$ cat src/rtl/conv_frame_seq.sv
// conv_frame_seq
//   Frame sequencer placed in front of conv_cntrl. It checks the SOF/EOL
//   framing of an AXI-Stream-like video input against a configured frame size,
//   forwards well-formed pixels with zero latency, and after the final pixel
//   of a frame injects 2*W+4 flush beats (zero data) so the downstream line
//   buffers and window pipeline drain.
//
// Ports
//   clk, arst_n                  clock, asynchronous active-low reset
//   cfg_width_i, cfg_height_i    frame size W x H, sampled at start of frame
//   s_tvalid_i/s_tdata_i/
//   s_tuser_i/s_tlast_i          upstream stream (tuser = SOF, tlast = EOL)
//   s_tready_o                   upstream ready
//   m_tvalid_o/m_tdata_o/
//   m_tuser_o/m_tlast_o          downstream stream toward conv_cntrl
//   m_tflush_o                   marks a sequencer-generated flush beat
//   m_tready_i                   downstream ready
//   busy_o                       frame or flush in progress
//   frame_done_o                 1-cycle pulse after the last flush beat
//   err_o                        1-cycle pulse after a framing error
module conv_frame_seq #(
    parameter int PIXEL_W = 8,
    parameter int DIM_W   = 12
) (
    input  logic               clk,
    input  logic               arst_n,
    input  logic [DIM_W-1:0]   cfg_width_i,
    input  logic [DIM_W-1:0]   cfg_height_i,
    input  logic               s_tvalid_i,
    input  logic [PIXEL_W-1:0] s_tdata_i,
    input  logic               s_tuser_i,
    input  logic               s_tlast_i,
    output logic               s_tready_o,
    output logic               m_tvalid_o,
    output logic [PIXEL_W-1:0] m_tdata_o,
    output logic               m_tuser_o,
    output logic               m_tlast_o,
    output logic               m_tflush_o,
    input  logic               m_tready_i,
    output logic               busy_o,
    output logic               frame_done_o,
    output logic               err_o
);

    localparam int CW = DIM_W + 1;
    // 2*W+4 needs one more bit than the position counters.
    localparam int FW = DIM_W + 2;

    typedef enum logic [1:0] {S_IDLE, S_ACTIVE, S_FLUSH, S_DROP} state_t;

    state_t        state_q, state_d;
    logic [CW-1:0] col_q, col_d;
    logic [CW-1:0] row_q, row_d;
    logic [CW-1:0] wid_q, wid_d;
    logic [CW-1:0] hgt_q, hgt_d;
    logic [FW-1:0] fcnt_q, fcnt_d;
    logic          err_q, err_d;
    logic          done_q, done_d;

    logic          s_xfer;
    logic          col_last;
    logic          row_last;
    logic          sof_pos;
    logic          beat_bad;
    logic [FW-1:0] w_ext;
    logic [FW-1:0] fl_eol0;
    logic [FW-1:0] fl_eol1;
    logic [FW-1:0] fl_end;

    assign s_xfer   = s_tvalid_i & m_tready_i;
    assign col_last = (col_q == wid_q - CW'(1));
    assign row_last = (row_q == hgt_q - CW'(1));
    assign sof_pos  = (col_q == '0) && (row_q == '0);
    // SOF is only legal at the frame origin; EOL must coincide with the last column.
    assign beat_bad = (s_tuser_i & ~sof_pos) | (s_tlast_i != col_last);

    // Flush EOL positions are W-1 and 2W-1 (index mod W = W-1 within the first 2W beats).
    assign w_ext   = FW'(wid_q);
    assign fl_eol0 = w_ext - FW'(1);
    assign fl_eol1 = (w_ext << 1) - FW'(1);
    assign fl_end  = (w_ext << 1) + FW'(3);

    always_ff @(posedge clk or negedge arst_n) begin
        if (!arst_n) begin
            state_q <= S_IDLE;
            col_q   <= '0;
            row_q   <= '0;
            wid_q   <= '0;
            hgt_q   <= '0;
            fcnt_q  <= '0;
            err_q   <= 1'b0;
            done_q  <= 1'b0;
        end else begin
            state_q <= state_d;
            col_q   <= col_d;
            row_q   <= row_d;
            wid_q   <= wid_d;
            hgt_q   <= hgt_d;
            fcnt_q  <= fcnt_d;
            err_q   <= err_d;
            done_q  <= done_d;
        end
    end

    always_comb begin
        state_d = state_q;
        col_d   = col_q;
        row_d   = row_q;
        wid_d   = wid_q;
        hgt_d   = hgt_q;
        fcnt_d  = fcnt_q;
        err_d   = 1'b0;
        done_d  = 1'b0;
        case (state_q)
            S_IDLE: begin
                // The SOF beat is pixel (0,0), so the frame starts at column 1.
                if (s_xfer && s_tuser_i) begin
                    state_d = S_ACTIVE;
                    col_d   = CW'(1);
                    row_d   = '0;
                    wid_d   = CW'(cfg_width_i);
                    hgt_d   = CW'(cfg_height_i);
                end
            end
            S_ACTIVE: begin
                if (s_xfer) begin
                    if (beat_bad) begin
                        state_d = S_DROP;
                        err_d   = 1'b1;
                        col_d   = '0;
                        row_d   = '0;
                    end else if (col_last) begin
                        col_d = '0;
                        if (row_last) begin
                            row_d   = '0;
                            fcnt_d  = '0;
                            state_d = S_FLUSH;
                        end else begin
                            row_d = row_q + CW'(1);
                        end
                    end else begin
                        col_d = col_q + CW'(1);
                    end
                end
            end
            S_FLUSH: begin
                if (m_tready_i) begin
                    if (fcnt_q == fl_end) begin
                        state_d = S_IDLE;
                        done_d  = 1'b1;
                        fcnt_d  = '0;
                    end else begin
                        fcnt_d = fcnt_q + FW'(1);
                    end
                end
            end
            S_DROP: begin
                // The SOF is left pending on the input and taken by IDLE.
                if (s_tvalid_i && s_tuser_i && m_tready_i) begin
                    state_d = S_IDLE;
                end
            end
            default: state_d = S_IDLE;
        endcase
    end

    always_comb begin
        s_tready_o = m_tready_i;
        m_tvalid_o = 1'b0;
        m_tdata_o  = s_tdata_i;
        m_tuser_o  = s_tuser_i;
        m_tlast_o  = s_tlast_i;
        m_tflush_o = 1'b0;
        case (state_q)
            S_IDLE: begin
                // Gated by reset so no beat leaks out while the block is held.
                m_tvalid_o = s_tvalid_i & s_tuser_i & arst_n;
            end
            S_ACTIVE: begin
                m_tvalid_o = s_tvalid_i & ~beat_bad;
            end
            S_FLUSH: begin
                s_tready_o = 1'b0;
                m_tvalid_o = 1'b1;
                m_tdata_o  = '0;
                m_tuser_o  = (fcnt_q == '0);
                m_tlast_o  = (fcnt_q == fl_eol0) | (fcnt_q == fl_eol1);
                m_tflush_o = 1'b1;
            end
            S_DROP: begin
                s_tready_o = ~(s_tvalid_i & s_tuser_i);
            end
            default: ;
        endcase
    end

    assign busy_o       = (state_q == S_ACTIVE) || (state_q == S_FLUSH);
    assign frame_done_o = done_q;
    assign err_o        = err_q;

endmodule

$ cat config.mk
export PLATFORM = asap7
export DESIGN_NAME = conv_frame_seq
export DESIGN_NICKNAME = d
export VERILOG_FILES = /design/src/rtl/conv_frame_seq.sv
export SDC_FILE = /design/constraint.sdc
export NUM_CORES = 1
export LEC_CHECK = 0
export BUFFER_PORTS_ARGS = -buffer_cell BUFx2_ASAP7_75t_R
export CORE_MARGIN = 2.5
export CORE_UTILIZATION = 61
export CORNER = TC
export DETAILED_ROUTE_END_ITERATION = 6
export GPL_TIMING_DRIVEN = 0
export PLACE_DENSITY_LB_ADDON = 0.08
export SYNTH_ARGS = -nofsm -noshare
export SYNTH_HDL_FRONTEND = slang
export SYNTH_SLANG_ARGS = --single-unit
$ cat constraint.sdc
# times in ps, capacitances in fF
create_clock -name clk -period 585 [get_ports clk]
set_input_delay 58.5 -clock clk [delete_from_list [all_inputs] [get_ports clk]]
set_output_delay 58.5 -clock clk [all_outputs]
set_load 1 [all_outputs]
==> impl_summary.log, run 1 <==
INFO  metric outcome = complete, no violations
INFO  metric via_per_inst = approximately 7.5
INFO  metric numPortBuffers = 53
INFO  metric required = 527 ps
INFO  metric ys_top_cells_by_area = DFFASRHQNx1_ASAP7_75t_R (30%), XNOR2x2_ASAP7_75t_R (9.8%), AO21x1_ASAP7_75t_R (5.3%)
INFO  metric drt-total-wl = around 1.9 mm
INFO  metric gp_routability_congestion = ~0.57
INFO  metric clkPwrFrac = 10.6%
INFO  metric p_comb_share = 66.6%
INFO  metric die_area = between 200 and 300 um^2
INFO  metric synth_top_cell_area_share = between 20 and 30%
INFO  metric cts.reportedPaths.clkPinSlew = 23 ps
INFO  metric num_vias = 6610
INFO  metric p_switching = 386 uW
INFO  metric power.sequential.fraction = 22.8%
INFO  metric max_slew_margin = 75.7%
INFO  metric route.detailed.wl_per_inst = 2.10 um
INFO  metric rsz_0062_raised_after_global_routing = false
INFO  metric worst_ep_arrival_time = between 500 and 600 ps
INFO  metric cts.sinks = 68
INFO  metric worst-path-buf-inv = 4
INFO  metric fin_worst_skew = 3.73 ps
INFO  metric synth-seq-area-share = just under 30%
INFO  metric fillerInstances = 722
INFO  metric global_route_wire_length_before_repair = 2.96 mm
INFO  metric row_count = 43
INFO  metric power.share.switching = 42.5%
INFO  metric grt_max_degree = 70
INFO  metric die_width = ~17 um
INFO  metric cpPeakStageDelay = 61 ps
INFO  metric max_transition_viols_final = 0
INFO  metric endpoints_failing_hold = 0
INFO  metric max-clock-path-buffers = 2
INFO  metric post-route-drc-count = 0
INFO  metric clock_tree.root_cell = BUFx4_ASAP7_75t_R
INFO  metric number_of_global_route_vias_before_repair = a little under 6000
INFO  metric io_pins = 54
INFO  metric core_region_area = roughly 140 um^2
INFO  metric timing.hold.worst.class = in2async
INFO  metric m4_routed_wirelength = about 230 um
INFO  metric p_leak = 0.0723 uW
INFO  metric final_min_period_over_clock_period = between 90% and 100%
INFO  metric syn_to_final_growth = 13.8%
INFO  metric grt_overflow = 0
INFO  metric max_freq = 1770 MHz
INFO  metric finalNetCount = roughly 830
INFO  metric dr.first_iter.drc_count = around 270
INFO  metric mostFrequentLayoutCell = BUFx2_ASAP7_75t_R
INFO  metric groute.usage.overall = 7.84%
INFO  metric synth_cell_type_count = 44
INFO  metric mappedNetlistArea = slightly below 90 um^2
INFO  metric period_minus_slack = 564 ps
INFO  metric yosys_warnings = 1
INFO  metric totalNegativeSetupSlack = 0 ps
INFO  metric p_per_area = just over 9000 mW/mm^2
INFO  metric fin_util = 71.7%
INFO  metric transition_time_at_the_pin_with_the_least_slew_margin = 77.6 ps
INFO  metric internal_power = about 520 uW
INFO  metric htree_levels = 3
INFO  metric setup.worst_path.start_class = flop
INFO  metric critical-path-slowest-cell = DFFASRHQNx1_ASAP7_75t_R
INFO  metric post_route_cells_drive_above_1_share = about a third
INFO  metric detail_route.first_pass.iterations = 4
INFO  metric stdcell_area = 98.9 um^2
INFO  metric avgSynthCellArea = 0.132 um^2
INFO  metric setup.worst_path.class = reg2out
INFO  metric cts_made_buffers = 9
INFO  metric worst_path_top_cell_family_by_delay = simple AND/OR/NAND/NOR gates
INFO  metric synth_top_area_cell = DFFASRHQNx1_ASAP7_75t_R
INFO  metric multi_input_area = 54.4 um^2
INFO  metric die-height = 16.9 um
INFO  metric postSynthCellCount = 660
INFO  metric timing.critical_path.cells = BUFx6f > AND5x2 > BUFx12f > AOI211x1 > OR4x1 > AOI21x1 > AND5x2 > XNOR2x2 > BUFx2 > AND4x1 > AO21x1 > BUFx2
INFO  metric place_hpwl = 1.45 mm
INFO  metric max-vdd-ir-drop = between 2 and 3 mV
INFO  metric finalSetupViolations = 0
INFO  metric seqCellArea = approximately 26 um^2
INFO  metric critical_path.max_fanout = 10
INFO  metric yosys_register_bits = 68
INFO  metric clock_tree_from_tritoncts = done
INFO  metric critPathCaptureType = output pin
INFO  metric layout_common_cells = BUFx2_ASAP7_75t_R (92), DFFASRHQNx1_ASAP7_75t_R (68), TIEHIx1_ASAP7_75t_R (68)
INFO  metric routedLengthm2 = 717 um
INFO  metric placedInstanceArea = approximately 96 um^2
INFO  metric start_util = around 63%
INFO  metric postRouteAntennaNets = 0
INFO  metric clock_insertion_delay_at_the_later_pin_of_the_skew_report = roughly 64 ps
INFO  metric timing.max_cap.violations = 0
INFO  metric insertedDiodeCount = 0
INFO  metric route.m3.wl = roughly 880 um
cells by family (layout without fill, tap and decap cells):
| group | after synthesis | count (layout) | synth area share, % |
|---|---|---|---|
| and+or+nand+nor | 269 | 269 | 29.8 |
| AOI/OAI and AO/OA | 139 | 139 | 19.1 |
| buffers and inverters | 109 | 182 | 7.81 |
| xor gates and xnor gates | 73 | 73 | 13.5 |
| DFF | 68 | 68 | 29.7 |
| adders and majority gates | 1 | 1 | 0.151 |
| other | 1 | 68 | 0.0504 |
power by group through the flow:
stage | combinational [uW] | sequential [uW] | clock, uW
after global routing | 631 | 210 | 101
after floorplan | 526 | 203 | 0
final | 605 | 207 | 96.2
after detailed placement | 596 | 210 | 0
after CTS | 598 | 207 | 97.2
after global placement | 586 | 209 | 0
final cells by class:
type	instances	share of cell area (%)
Timing Repair Buffer	58	4.81
Tie cell	68	3.01
Buffer	47	4.11
Sequential cell	68	26.1
Multi-Input combinational cell	482	55.1
Tap cell	86	2.54
Clock inverter	3	0.236
Inverter	62	2.74
Clock buffer	12	1.42
cells in the mapped netlist:
cell type	n
BUFx6f_ASAP7_75t_R	5
AO221x1_ASAP7_75t_R	6
NOR3x1_ASAP7_75t_R	5
BUFx3_ASAP7_75t_R	3
OR2x2_ASAP7_75t_R	13
OA22x2_ASAP7_75t_R	1
AOI21x1_ASAP7_75t_R	10
XNOR2x1_ASAP7_75t_R	1
AOI221x1_ASAP7_75t_R	2
INVx1_ASAP7_75t_R	62
OA211x2_ASAP7_75t_R	4
XOR2x2_ASAP7_75t_R	19
NAND2x1_ASAP7_75t_R	25
AND5x2_ASAP7_75t_R	2
OR5x1_ASAP7_75t_R	8
OAI21x1_ASAP7_75t_R	16
AND5x1_ASAP7_75t_R	7
AO32x1_ASAP7_75t_R	3
OAI22x1_ASAP7_75t_R	6
OR4x2_ASAP7_75t_R	1
AO211x2_ASAP7_75t_R	2
NAND2x2_ASAP7_75t_R	1
AO21x1_ASAP7_75t_R	53
BUFx4f_ASAP7_75t_R	1
OA31x2_ASAP7_75t_R	1
AND4x1_ASAP7_75t_R	38
AND2x2_ASAP7_75t_R	36
AO31x2_ASAP7_75t_R	1
AOI211x1_ASAP7_75t_R	11
TIEHIx1_ASAP7_75t_R	1
AOI22x1_ASAP7_75t_R	1
DFFASRHQNx1_ASAP7_75t_R	68
OR3x1_ASAP7_75t_R	22
AO21x2_ASAP7_75t_R	1
OR4x1_ASAP7_75t_R	17
NOR2x1_ASAP7_75t_R	52
MAJx2_ASAP7_75t_R	1
XNOR2x2_ASAP7_75t_R	53
OA21x2_ASAP7_75t_R	12
AO221x2_ASAP7_75t_R	9
BUFx12f_ASAP7_75t_R	1
NAND3x1_ASAP7_75t_R	3
BUFx2_ASAP7_75t_R	37
AND3x1_ASAP7_75t_R	39
layer usage:
metal	GRT usage [%]	up-vias	share of wire, %
M1	-	2514	-
M2	19.1	3600	39
M3	15.0	464	47
M4	2.47	30	12
M5	1.57	2	1.5
M6	0	0	0
M7	0	-	0
repair_timing:
action / 4_1_cts / 5_1_grt
endpoints found under the hold margin: 0 / 9
setup endpoints to repair: 0 / 1
setup buffers: 0 / 2
hold buffers: 0 / 1
gates resized for setup: 0 / 2
sequential cells by signal (all words and copies together) (netlist names):
register      count
wid_q            12
hgt_q            12
frame_done_o      1
col_q            13
state_q           2
err_o             1
fcnt_q           14
row_q            13
final timing paths:
kind                                      startpoint               endpoint  slack, ps  cells after the start
max in group asynchronous                     arst_n  wid_q[10]$_DFFE_PN0P_        467                      4
worst min-delay path                          arst_n  fcnt_q[5]$_DFFE_PN0P_          8                      2
worst min register to register  col_q[0]$_DFFE_PN0P_   col_q[0]$_DFFE_PN0P_         69                      1
worst max-delay path            wid_q[3]$_DFFE_PN0P_             m_tvalid_o         21                     12
min in group clk                    cfg_height_i[11]  hgt_q[11]$_DFFE_PN0P_         12                      2
worst max register to register  wid_q[3]$_DFFE_PN0P_  row_q[11]$_DFFE_PN0P_        101                     12
per-stage QoR:
| stage | instances | hold slack [ps] | total power (uW) | setup WS [ps] |
|---|---|---|---|---|
| 2_1_floorplan | 727 | 37.3 | 729 | 127 |
| 3_3_place_gp | 866 | 67.8 | 795 | 81.9 |
| 3_5_place_dp | 866 | 69.3 | 807 | 81.4 |
| 4_1_cts | 881 | 11.0 | 902 | 7.17 |
| 5_1_grt | 886 | 4.30 | 943 | 4.26 |
| 6_report | 886 | 7.51 | 909 | 20.9 |
No activity file was read; power rests on OpenSTA's default activity.
==> run 2, diff against run 1 <==
Settings changed: CORE_UTILIZATION 61 to 55, SKIP_CTS_REPAIR_TIMING from default to 1.
==> run 2 against run 1 <==
Compared with the run above:
- sequential share of layout area unchanged
- final area unchanged
- global-route usage down 0.52 points
==> impl_summary.log, run 2 (same netlist as run 1, synthesis figures left out) <==
INFO  metric die_width = 17.6 um (was 16.9 um)
INFO  metric p_leak = 0.0724 uW (was 0.0723 uW)
INFO  metric setup.worst_path.start_class = flop (unchanged)
INFO  metric period_minus_slack = 568 ps (was 564 ps)
INFO  metric clkPwrFrac = 10.5% (was 10.6%)
INFO  metric place_hpwl = 1.47 mm (was 1.45 mm)
INFO  metric fillerInstances = 820 (was 722)
INFO  metric cts_made_buffers = 9 (unchanged)
INFO  metric gp_routability_congestion = 0.560 (was 0.571)
INFO  metric placedInstanceArea = 96.3 um^2 (was 96.2 um^2)
INFO  metric drt-total-wl = 1.89 mm (was 1.86 mm)
INFO  metric m4_routed_wirelength = 202 um (was 232 um)
INFO  metric layout_setup_ws = 16.5 ps (was 20.9 ps)
INFO  metric flip_flop_count_of_the_largest_register_all_copies_and_words_added = 14 (unchanged)
INFO  metric final_min_period_over_clock_period = 97.2% (was 96.4%)
INFO  metric post_route_cells_drive_above_1_share = 34.8% (was 34.9%)
INFO  metric number_of_global_route_vias_before_repair = 5786 (was 5924)
INFO  metric top_register_by_number_of_flip_flops = fcnt_q (unchanged)
INFO  metric syn_to_final_growth = 13.8% (unchanged)
INFO  metric global_route_wire_length_before_repair = 2.95 mm (was 2.96 mm)
INFO  metric cts.sinks = 68 (unchanged)
INFO  metric critPathCaptureType = output pin (unchanged)
INFO  metric p_comb_share = 66.7% (was 66.6%)
INFO  metric max_freq = 1760 MHz (was 1770 MHz)
INFO  metric detail_route.first_pass.iterations = 4 (unchanged)
INFO  metric largest_registers = fcnt_q: 14 flops, col_q: 13 flops, row_q: 13 flops (unchanged)
INFO  metric fin_worst_skew = 3.96 ps (was 3.73 ps)
INFO  metric row_count = 45 (was 43)
INFO  metric cts.reportedPaths.clkPinSlew = 23 ps (about the same)
INFO  metric timing.critical_path.cells = BUFx6f > AND5x2 > AND3x1 > BUFx2 > AO21x1 > AND4x1 > AND5x1 > XNOR2x2 > BUFx2 > AND4x1 > AO21x1 > BUFx2 (was BUFx6f > AND5x2 > BUFx12f > AOI211x1 > OR4x1 > AOI21x1 > AND5x2 > XNOR2x2 > BUFx2 > AND4x1 > AO21x1 > BUFx2)
INFO  metric grt_overflow = 0 (unchanged)
INFO  metric die-height = 17.6 um (was 16.9 um)
INFO  metric startpoint = wid_q[3]$_DFFE_PN0P_ (unchanged)
INFO  metric htree_levels = 3 (unchanged)
INFO  metric max-clock-path-buffers = 2 (unchanged)
INFO  metric dr.first_iter.drc_count = 196 (was 266)
INFO  metric clock_tree_from_tritoncts = done (unchanged)
INFO  metric critical_path.max_fanout = 10 (unchanged)
INFO  metric totalNegativeSetupSlack = 0 ps (unchanged)
INFO  metric power.sequential.fraction = 22.8% (about the same)
INFO  metric max_slew_margin = 75.3% (was 75.7%)
INFO  metric clock_tree.root_cell = BUFx4_ASAP7_75t_R (unchanged)
INFO  metric launch_instance_of_the_worst_register_to_register_path = wid_q[0]$_DFFE_PN0P_ (was wid_q[3]$_DFFE_PN0P_)
INFO  metric mostFrequentLayoutCell = BUFx2_ASAP7_75t_R (unchanged)
INFO  metric critical-path-slowest-cell = DFFASRHQNx1_ASAP7_75t_R (unchanged)
INFO  metric postRouteAntennaNets = 0 (unchanged)
INFO  metric finalSetupViolations = 0 (unchanged)
INFO  metric timing.max_cap.violations = 0 (unchanged)
INFO  metric num_vias = 6551 (was 6610)
INFO  metric route.detailed.wl_per_inst = 2.12 um (was 2.10 um)
INFO  metric max_transition_viols_final = 0 (unchanged)
INFO  metric start_util = 57.1% (was 63.0%)
INFO  metric post-route-drc-count = 0 (unchanged)
INFO  metric grt_max_degree = 70 (unchanged)
INFO  metric finalNetCount = 834 (unchanged)
INFO  metric core_region_area = 152 um^2 (was 138 um^2)
INFO  metric route.m3.wl = 886 um (was 883 um)
INFO  metric required = 527 ps (about the same)
INFO  metric power.share.switching = 42.8% (was 42.5%)
INFO  metric worst_ep_arrival_time = 510 ps (was 506 ps)
INFO  metric cpPeakStageDelay = 61 ps (about the same)
INFO  metric cpMostUsedCell = BUFx2_ASAP7_75t_R
INFO  metric routedLengthm2 = 770 um (was 717 um)
INFO  metric outcome = complete, no violations (unchanged)
INFO  metric max-vdd-ir-drop = 2.60 mV (was 2.86 mV)
INFO  metric io_pins = 54 (unchanged)
INFO  metric layout_common_cells = BUFx2_ASAP7_75t_R (91), DFFASRHQNx1_ASAP7_75t_R (68), TIEHIx1_ASAP7_75t_R (68) (was BUFx2_ASAP7_75t_R (92), DFFASRHQNx1_ASAP7_75t_R (68), TIEHIx1_ASAP7_75t_R (68))
INFO  metric clock_insertion_delay_at_the_later_pin_of_the_skew_report = 64 ps (about the same)
INFO  metric transition_time_at_the_pin_with_the_least_slew_margin = 79.1 ps (was 77.6 ps)
INFO  metric die_area = 309 um^2 (was 287 um^2)
INFO  metric p_switching = 388 uW (was 386 uW)
INFO  metric groute.usage.overall = 7.32% (was 7.84%)
INFO  metric via_per_inst = 7.35 (was 7.46)
INFO  metric numPortBuffers = 53 (unchanged)
INFO  metric insertedDiodeCount = 0 (unchanged)
INFO  metric stdcell_area = 98.9 um^2 (unchanged)
INFO  metric internal_power = 518 uW (was 523 uW)
INFO  metric pre_cts_slack = 75.8 ps (was 81.4 ps)
INFO  metric rsz_0062_raised_after_global_routing = false (unchanged)
INFO  metric endpoints_failing_hold = 0 (unchanged)
INFO  metric setup.worst_path.class = reg2out (unchanged)
INFO  metric p_per_area = 9160 mW/mm^2 (was 9190 mW/mm^2)
INFO  metric timing.hold.worst.class = in2async (unchanged)
-- run 2: changes by cell type in the layout (fill, tap and decap cells not counted), sizes merged --
cell	before	now
INV	65	67
BUF	117	116
-- run 2: critical path: cells and delay by family, from the launching register on --
family                 cells  cell delay (ps)
buffers and inverters      4              107
XOR/XNOR                   1               45
AO/OA/AOI/OAI              2               42
AND/OR/NAND/NOR            5              187
flip-flops                 1               61
-- run 2: routing by layer --
metal	up-vias	share of wire, %	track usage [%]
M7	-	0	0
M1	2515	-	-
M2	3632	41	17.8
M6	0	0	0
M4	28	11	2.29
M3	376	47	13.9
M5	0	1.4	1.46
-- run 2: power groups by stage --
stage          clock, uW  combinational, uW  sequential [uW]
6_report            94.8                604              207
5_1_grt              101                630              211
4_1_cts             96.2                599              207
3_5_place_dp           0                597              211
3_3_place_gp           0                588              209
2_1_floorplan          0                526              203
-- run 2: metrics by stage --
step	util (%)	cells	hold WS (ps)	power, uW
final	65.0	891	10.2	906
after global routing	65.0	891	6.20	941
after CTS	64.3	886	9.11	902
after detailed placement	63.2	870	69.4	808
after global placement	63.2	870	67.9	797
after floorplan	-	727	37.3	729
-- run 2: final timing paths --
check / depth (start not counted) / endpoint / slack, ps
max: 12 / m_tvalid_o / 17
max in group asynchronous: 3 / hgt_q[3]$_DFFE_PN0P_ / 503
min in group clk: 2 / wid_q[0]$_DFFE_PN0P_ / 12
min reg2reg: 1 / col_q[0]$_DFFE_PN0P_ / 69
min: 2 / fcnt_q[11]$_DFFE_PN0P_ / 10
max reg2reg: 11 / row_q[7]$_DFFE_PN0P_ / 106
-- run 2: area by class of cell --
cell class / count / area, um^2 / area share [%]
inverter: 62 / 2.71 / 2.74
tie: 68 / 2.97 / 3.01
sequential: 68 / 25.8 / 26.1
buffer: 47 / 4.08 / 4.13
tap: 90 / 2.62 / 2.65
clock buffer: 11 / 1.20 / 1.21
timing repair buffer: 58 / 4.81 / 4.87
clock inverter: 5 / 0.423 / 0.428
multi-input combinational: 482 / 54.3 / 54.9
==> run 3, diff against run 2 <==
Settings changed: ABC_AREA from default to 1, CAP_MARGIN from default to 20, PLACE_DENSITY from default to 0.75, PLACE_DENSITY_LB_ADDON 0.08 to default.
==> run 3 against run 2 <==
Compared with the run above:
- total power up 25%
- hold slack worse by 5.3 ps
- die area up 13%
- non-clock buffer count down 14
- sequential cell count unchanged
- synthesized cell count up 23%
- worst setup slack better by 30 ps
- combinational power up 36%
- clock power up 1%
- sequential power up 4%
==> impl_summary.log, run 3 <==
INFO  metric fin_util = 63.5% (was 65.0%)
INFO  metric launch_instance_of_the_worst_register_to_register_path = state_q[1]$_DFFE_PN0P_ (was wid_q[0]$_DFFE_PN0P_)
INFO  metric yosys_warnings = 1 (unchanged)
INFO  metric max-clock-path-buffers = 2 (unchanged)
INFO  metric synth_cell_type_count = 38 (was 44)
INFO  metric insertedDiodeCount = 0 (unchanged)
INFO  metric rsz_0062_raised_after_global_routing = false (unchanged)
INFO  metric setup.worst_path.class = reg2out (unchanged)
INFO  metric worst_ep_arrival_time = 480 ps (was 510 ps)
INFO  metric max_freq = 1860 MHz (was 1760 MHz)
INFO  metric groute.usage.overall = 6.91% (was 7.32%)
INFO  metric place_hpwl = 1.60 mm (was 1.47 mm)
INFO  metric cts.reportedPaths.clkPinSlew = 26 ps (was 23 ps)
INFO  metric timing.hold.worst.class = in2async (unchanged)
INFO  metric grt_overflow = 0 (unchanged)
INFO  metric synth_common_cells = NAND2x1_ASAP7_75t_R (111), NOR2x1_ASAP7_75t_R (107), INVx1_ASAP7_75t_R (91), DFFASRHQNx1_ASAP7_75t_R (68), XOR2x2_ASAP7_75t_R (66) (was DFFASRHQNx1_ASAP7_75t_R (68), INVx1_ASAP7_75t_R (62), AO21x1_ASAP7_75t_R (53), XNOR2x2_ASAP7_75t_R (53), NOR2x1_ASAP7_75t_R (52))
INFO  metric syn_to_final_growth = 11.5% (was 13.8%)
INFO  metric critical_path.max_fanout = 9 (was 10)
INFO  metric p_per_area = 9900 mW/mm^2 (was 9160 mW/mm^2)
INFO  metric postRouteAntennaNets = 0 (unchanged)
INFO  metric detail_route.first_pass.iterations = 3 (was 4)
INFO  metric flip_flop_count_of_the_largest_register_all_copies_and_words_added = 14 (unchanged)
INFO  metric required = 527 ps (about the same)
INFO  metric power.share.switching = 49.5% (was 42.8%)
INFO  metric transition_time_at_the_pin_with_the_least_slew_margin = 116 ps (was 79.1 ps)
INFO  metric largest_registers = fcnt_q: 14 flops, col_q: 13 flops, row_q: 13 flops (unchanged)
INFO  metric cts_made_buffers = 9 (unchanged)
INFO  metric period_minus_slack = 538 ps (was 568 ps)
INFO  metric power.sequential.fraction = 19.0% (was 22.8%)
INFO  metric avgSynthCellArea = 0.126 um^2 (was 0.132 um^2)
INFO  metric synth_top_cell_area_share = 25.1% (was 29.7%)
INFO  metric via_per_inst = 6.60 (was 7.35)
INFO  metric route.detailed.wl_per_inst = 1.87 um (was 2.12 um)
INFO  metric finalNetCount = 983 (was 834)
INFO  metric setup.worst_path.start_class = flop (unchanged)
INFO  metric max-vdd-ir-drop = 3.20 mV (was 2.60 mV)
INFO  metric gp_routability_congestion = 0.566 (was 0.560)
INFO  metric totalNegativeSetupSlack = 0 ps (unchanged)
INFO  metric die_area = 348 um^2 (was 309 um^2)
INFO  metric yosys_register_bits = 68 (unchanged)
INFO  metric grt_max_degree = 70 (unchanged)
INFO  metric core_region_area = 180 um^2 (was 152 um^2)
INFO  metric mostFrequentLayoutCell = NAND2x1_ASAP7_75t_R (was BUFx2_ASAP7_75t_R)
INFO  metric p_comb_share = 72.5% (was 66.7%)
INFO  metric max_slew_margin = 63.7% (was 75.3%)
INFO  metric internal_power = 572 uW (was 518 uW)
INFO  metric synth-seq-area-share = 25.1% (was 29.7%)
INFO  metric htree_levels = 3 (unchanged)
INFO  metric cts.sinks = 68 (unchanged)
INFO  metric outcome = complete, no violations (unchanged)
INFO  metric global_route_wire_length_before_repair = 3.15 mm (was 2.95 mm)
INFO  metric synth_top_flop_cell = DFFASRHQNx1_ASAP7_75t_R (unchanged)
INFO  metric clock_tree.root_cell = BUFx4_ASAP7_75t_R (unchanged)
INFO  metric critPathCaptureType = output pin (unchanged)
INFO  metric fin_worst_skew = 4.69 ps (was 3.96 ps)
INFO  metric mappedNetlistArea = 103 um^2 (was 86.9 um^2)
INFO  metric post-route-drc-count = 0 (unchanged)
INFO  metric die-height = 18.7 um (was 17.6 um)
INFO  metric numPortBuffers = 53 (unchanged)
INFO  metric layout_common_cells = NAND2x1_ASAP7_75t_R (111), NOR2x1_ASAP7_75t_R (107), INVx1_ASAP7_75t_R (91) (was BUFx2_ASAP7_75t_R (91), DFFASRHQNx1_ASAP7_75t_R (68), TIEHIx1_ASAP7_75t_R (68))
INFO  metric clock_insertion_delay_at_the_later_pin_of_the_skew_report = 66 ps (was 64 ps)
INFO  metric timing.max_cap.violations = 0 (unchanged)
INFO  metric final_min_period_over_clock_period = 92.0% (was 97.2%)
INFO  metric num_vias = 6912 (was 6551)
INFO  metric number_of_global_route_vias_before_repair = 6289 (was 5786)
INFO  metric ys_top_cells_by_area = DFFASRHQNx1_ASAP7_75t_R (25%), XOR2x2_ASAP7_75t_R (10%), NAND2x1_ASAP7_75t_R (9.5%) (was DFFASRHQNx1_ASAP7_75t_R (30%), XNOR2x2_ASAP7_75t_R (9.8%), AO21x1_ASAP7_75t_R (5.3%))
INFO  metric clock_tree_from_tritoncts = done (unchanged)
INFO  metric start_util = 57.0% (was 57.1%)
INFO  metric postSynth.asyncResetShare = 100% (unchanged)
INFO  metric finalSetupViolations = 0 (unchanged)
INFO  metric synth_most_common_cell = NAND2x1_ASAP7_75t_R (was DFFASRHQNx1_ASAP7_75t_R)
INFO  metric startpoint = wid_q[1]$_DFFE_PN0P_ (was wid_q[3]$_DFFE_PN0P_)
INFO  metric postSynthCellCount = 812 (was 660)
INFO  metric post_route_cells_drive_above_1_share = 28.3% (was 34.8%)
INFO  metric dr.first_iter.drc_count = 80 (was 196)
INFO  metric drt-total-wl = 1.96 mm (was 1.89 mm)
INFO  metric top_register_by_number_of_flip_flops = fcnt_q (unchanged)
INFO  metric row_count = 49 (was 45)
INFO  metric worst_r2r_path_depth = 14 (was 11)
INFO  metric endpoints_failing_hold = 0 (unchanged)
INFO  metric clkPwrFrac = 8.5% (was 10.5%)
INFO  metric synth_top_area_cell = DFFASRHQNx1_ASAP7_75t_R (unchanged)
INFO  metric io_pins = 54 (unchanged)
INFO  metric die_width = 18.7 um (was 17.6 um)
INFO  metric p_leak = 0.0820 uW (was 0.0724 uW)
INFO  metric max_transition_viols_final = 0 (unchanged)
INFO  metric worst-r2r-setup-slack = 87 ps (was 106 ps)
INFO  metric power = 1130 uW (was 906 uW)
INFO  metric p_switching = 560 uW (was 388 uW)
==> run 3: power by group through the flow <==
stage	Combinational [uW]	Sequential (uW)	Clock (uW)
2_1_floorplan	740	211	0
3_3_place_gp	815	218	0
3_5_place_dp	821	219	0
4_1_cts	822	216	97.1
5_1_grt	860	219	101
6_report	821	215	96.1
==> run 3: per-layer routing <==
layer / vias up / track usage (%) / part of all wire (%) / wire (um)
M7: - / 0 / 0 / 0
M6: 0 / 0 / 0 / 0
M5: 0 / 1.66 / 2.3 / 46
M4: 29 / 1.84 / 9.4 / 184
M3: 308 / 12.9 / 46 / 895
M2: 3778 / 17.2 / 42 / 833
M1: 2797 / - / - / -
==> run 3: area by class of cell <==
type                       instances  area (um^2)
multi-input combinational        609         68.7
buffer                            36         3.59
tie                               68         2.97
clock buffer                      11         1.17
tap                               98         2.86
inverter                          98         4.42
timing repair buffer              55         4.45
sequential                        68         25.8
clock inverter                     5        0.437
fill                            1043         65.6
==> run 3: worst paths after layout <==
path,to
worst max-delay path,m_tvalid_o
worst max register to register,col_q[10]$_DFFE_PN0P_
min in group clk,hgt_q[6]$_DFFE_PN0P_
max in group asynchronous,fcnt_q[13]$_DFFE_PN0P_
worst min-delay path,hgt_q[7]$_DFFE_PN0P_
worst min register to register,col_q[3]$_DFFE_PN0P_
==> run 3: cells by family after synthesis <==
kind of cell / share of synthesized area (%)
compound gates: 16.7
other cells: 0.0426
buf+inv: 7.80
simple gates: 37.3
flops: 25.1
xor+xnor: 13.0
==> run 3: critical path, cell delays in order, from the launching register on <==
cell and delay, ps:
DFFASRHQNx1_ASAP7_75t_R 63, BUFx6f_ASAP7_75t_R 28, NAND2x2_ASAP7_75t_R 27, NOR2x2_ASAP7_75t_R 34
NAND2x2_ASAP7_75t_R 30, INVx3_ASAP7_75t_R 15, NOR2x2_ASAP7_75t_R 28, XOR2x1_ASAP7_75t_R 29
NAND2x1_ASAP7_75t_R 13, NOR2x1_ASAP7_75t_R 14, NAND2x1_ASAP7_75t_R 12, OAI21x1_ASAP7_75t_R 23
INVx1_ASAP7_75t_R 20, NOR2x2_ASAP7_75t_R 22, AO221x1_ASAP7_75t_R 28, BUFx2_ASAP7_75t_R 20
==> run 3: stage by stage <==
step           area [um^2]  hold WS, ps  setup slack, ps  instances
5_1_grt                114         3.12             22.0       1048
4_1_cts                114         7.89             44.8       1046
6_report               114         4.85             46.7       1048
2_1_floorplan          106         37.3              137        879
3_5_place_dp           112         75.9             95.9       1030
3_3_place_gp           112         75.7             98.7       1030
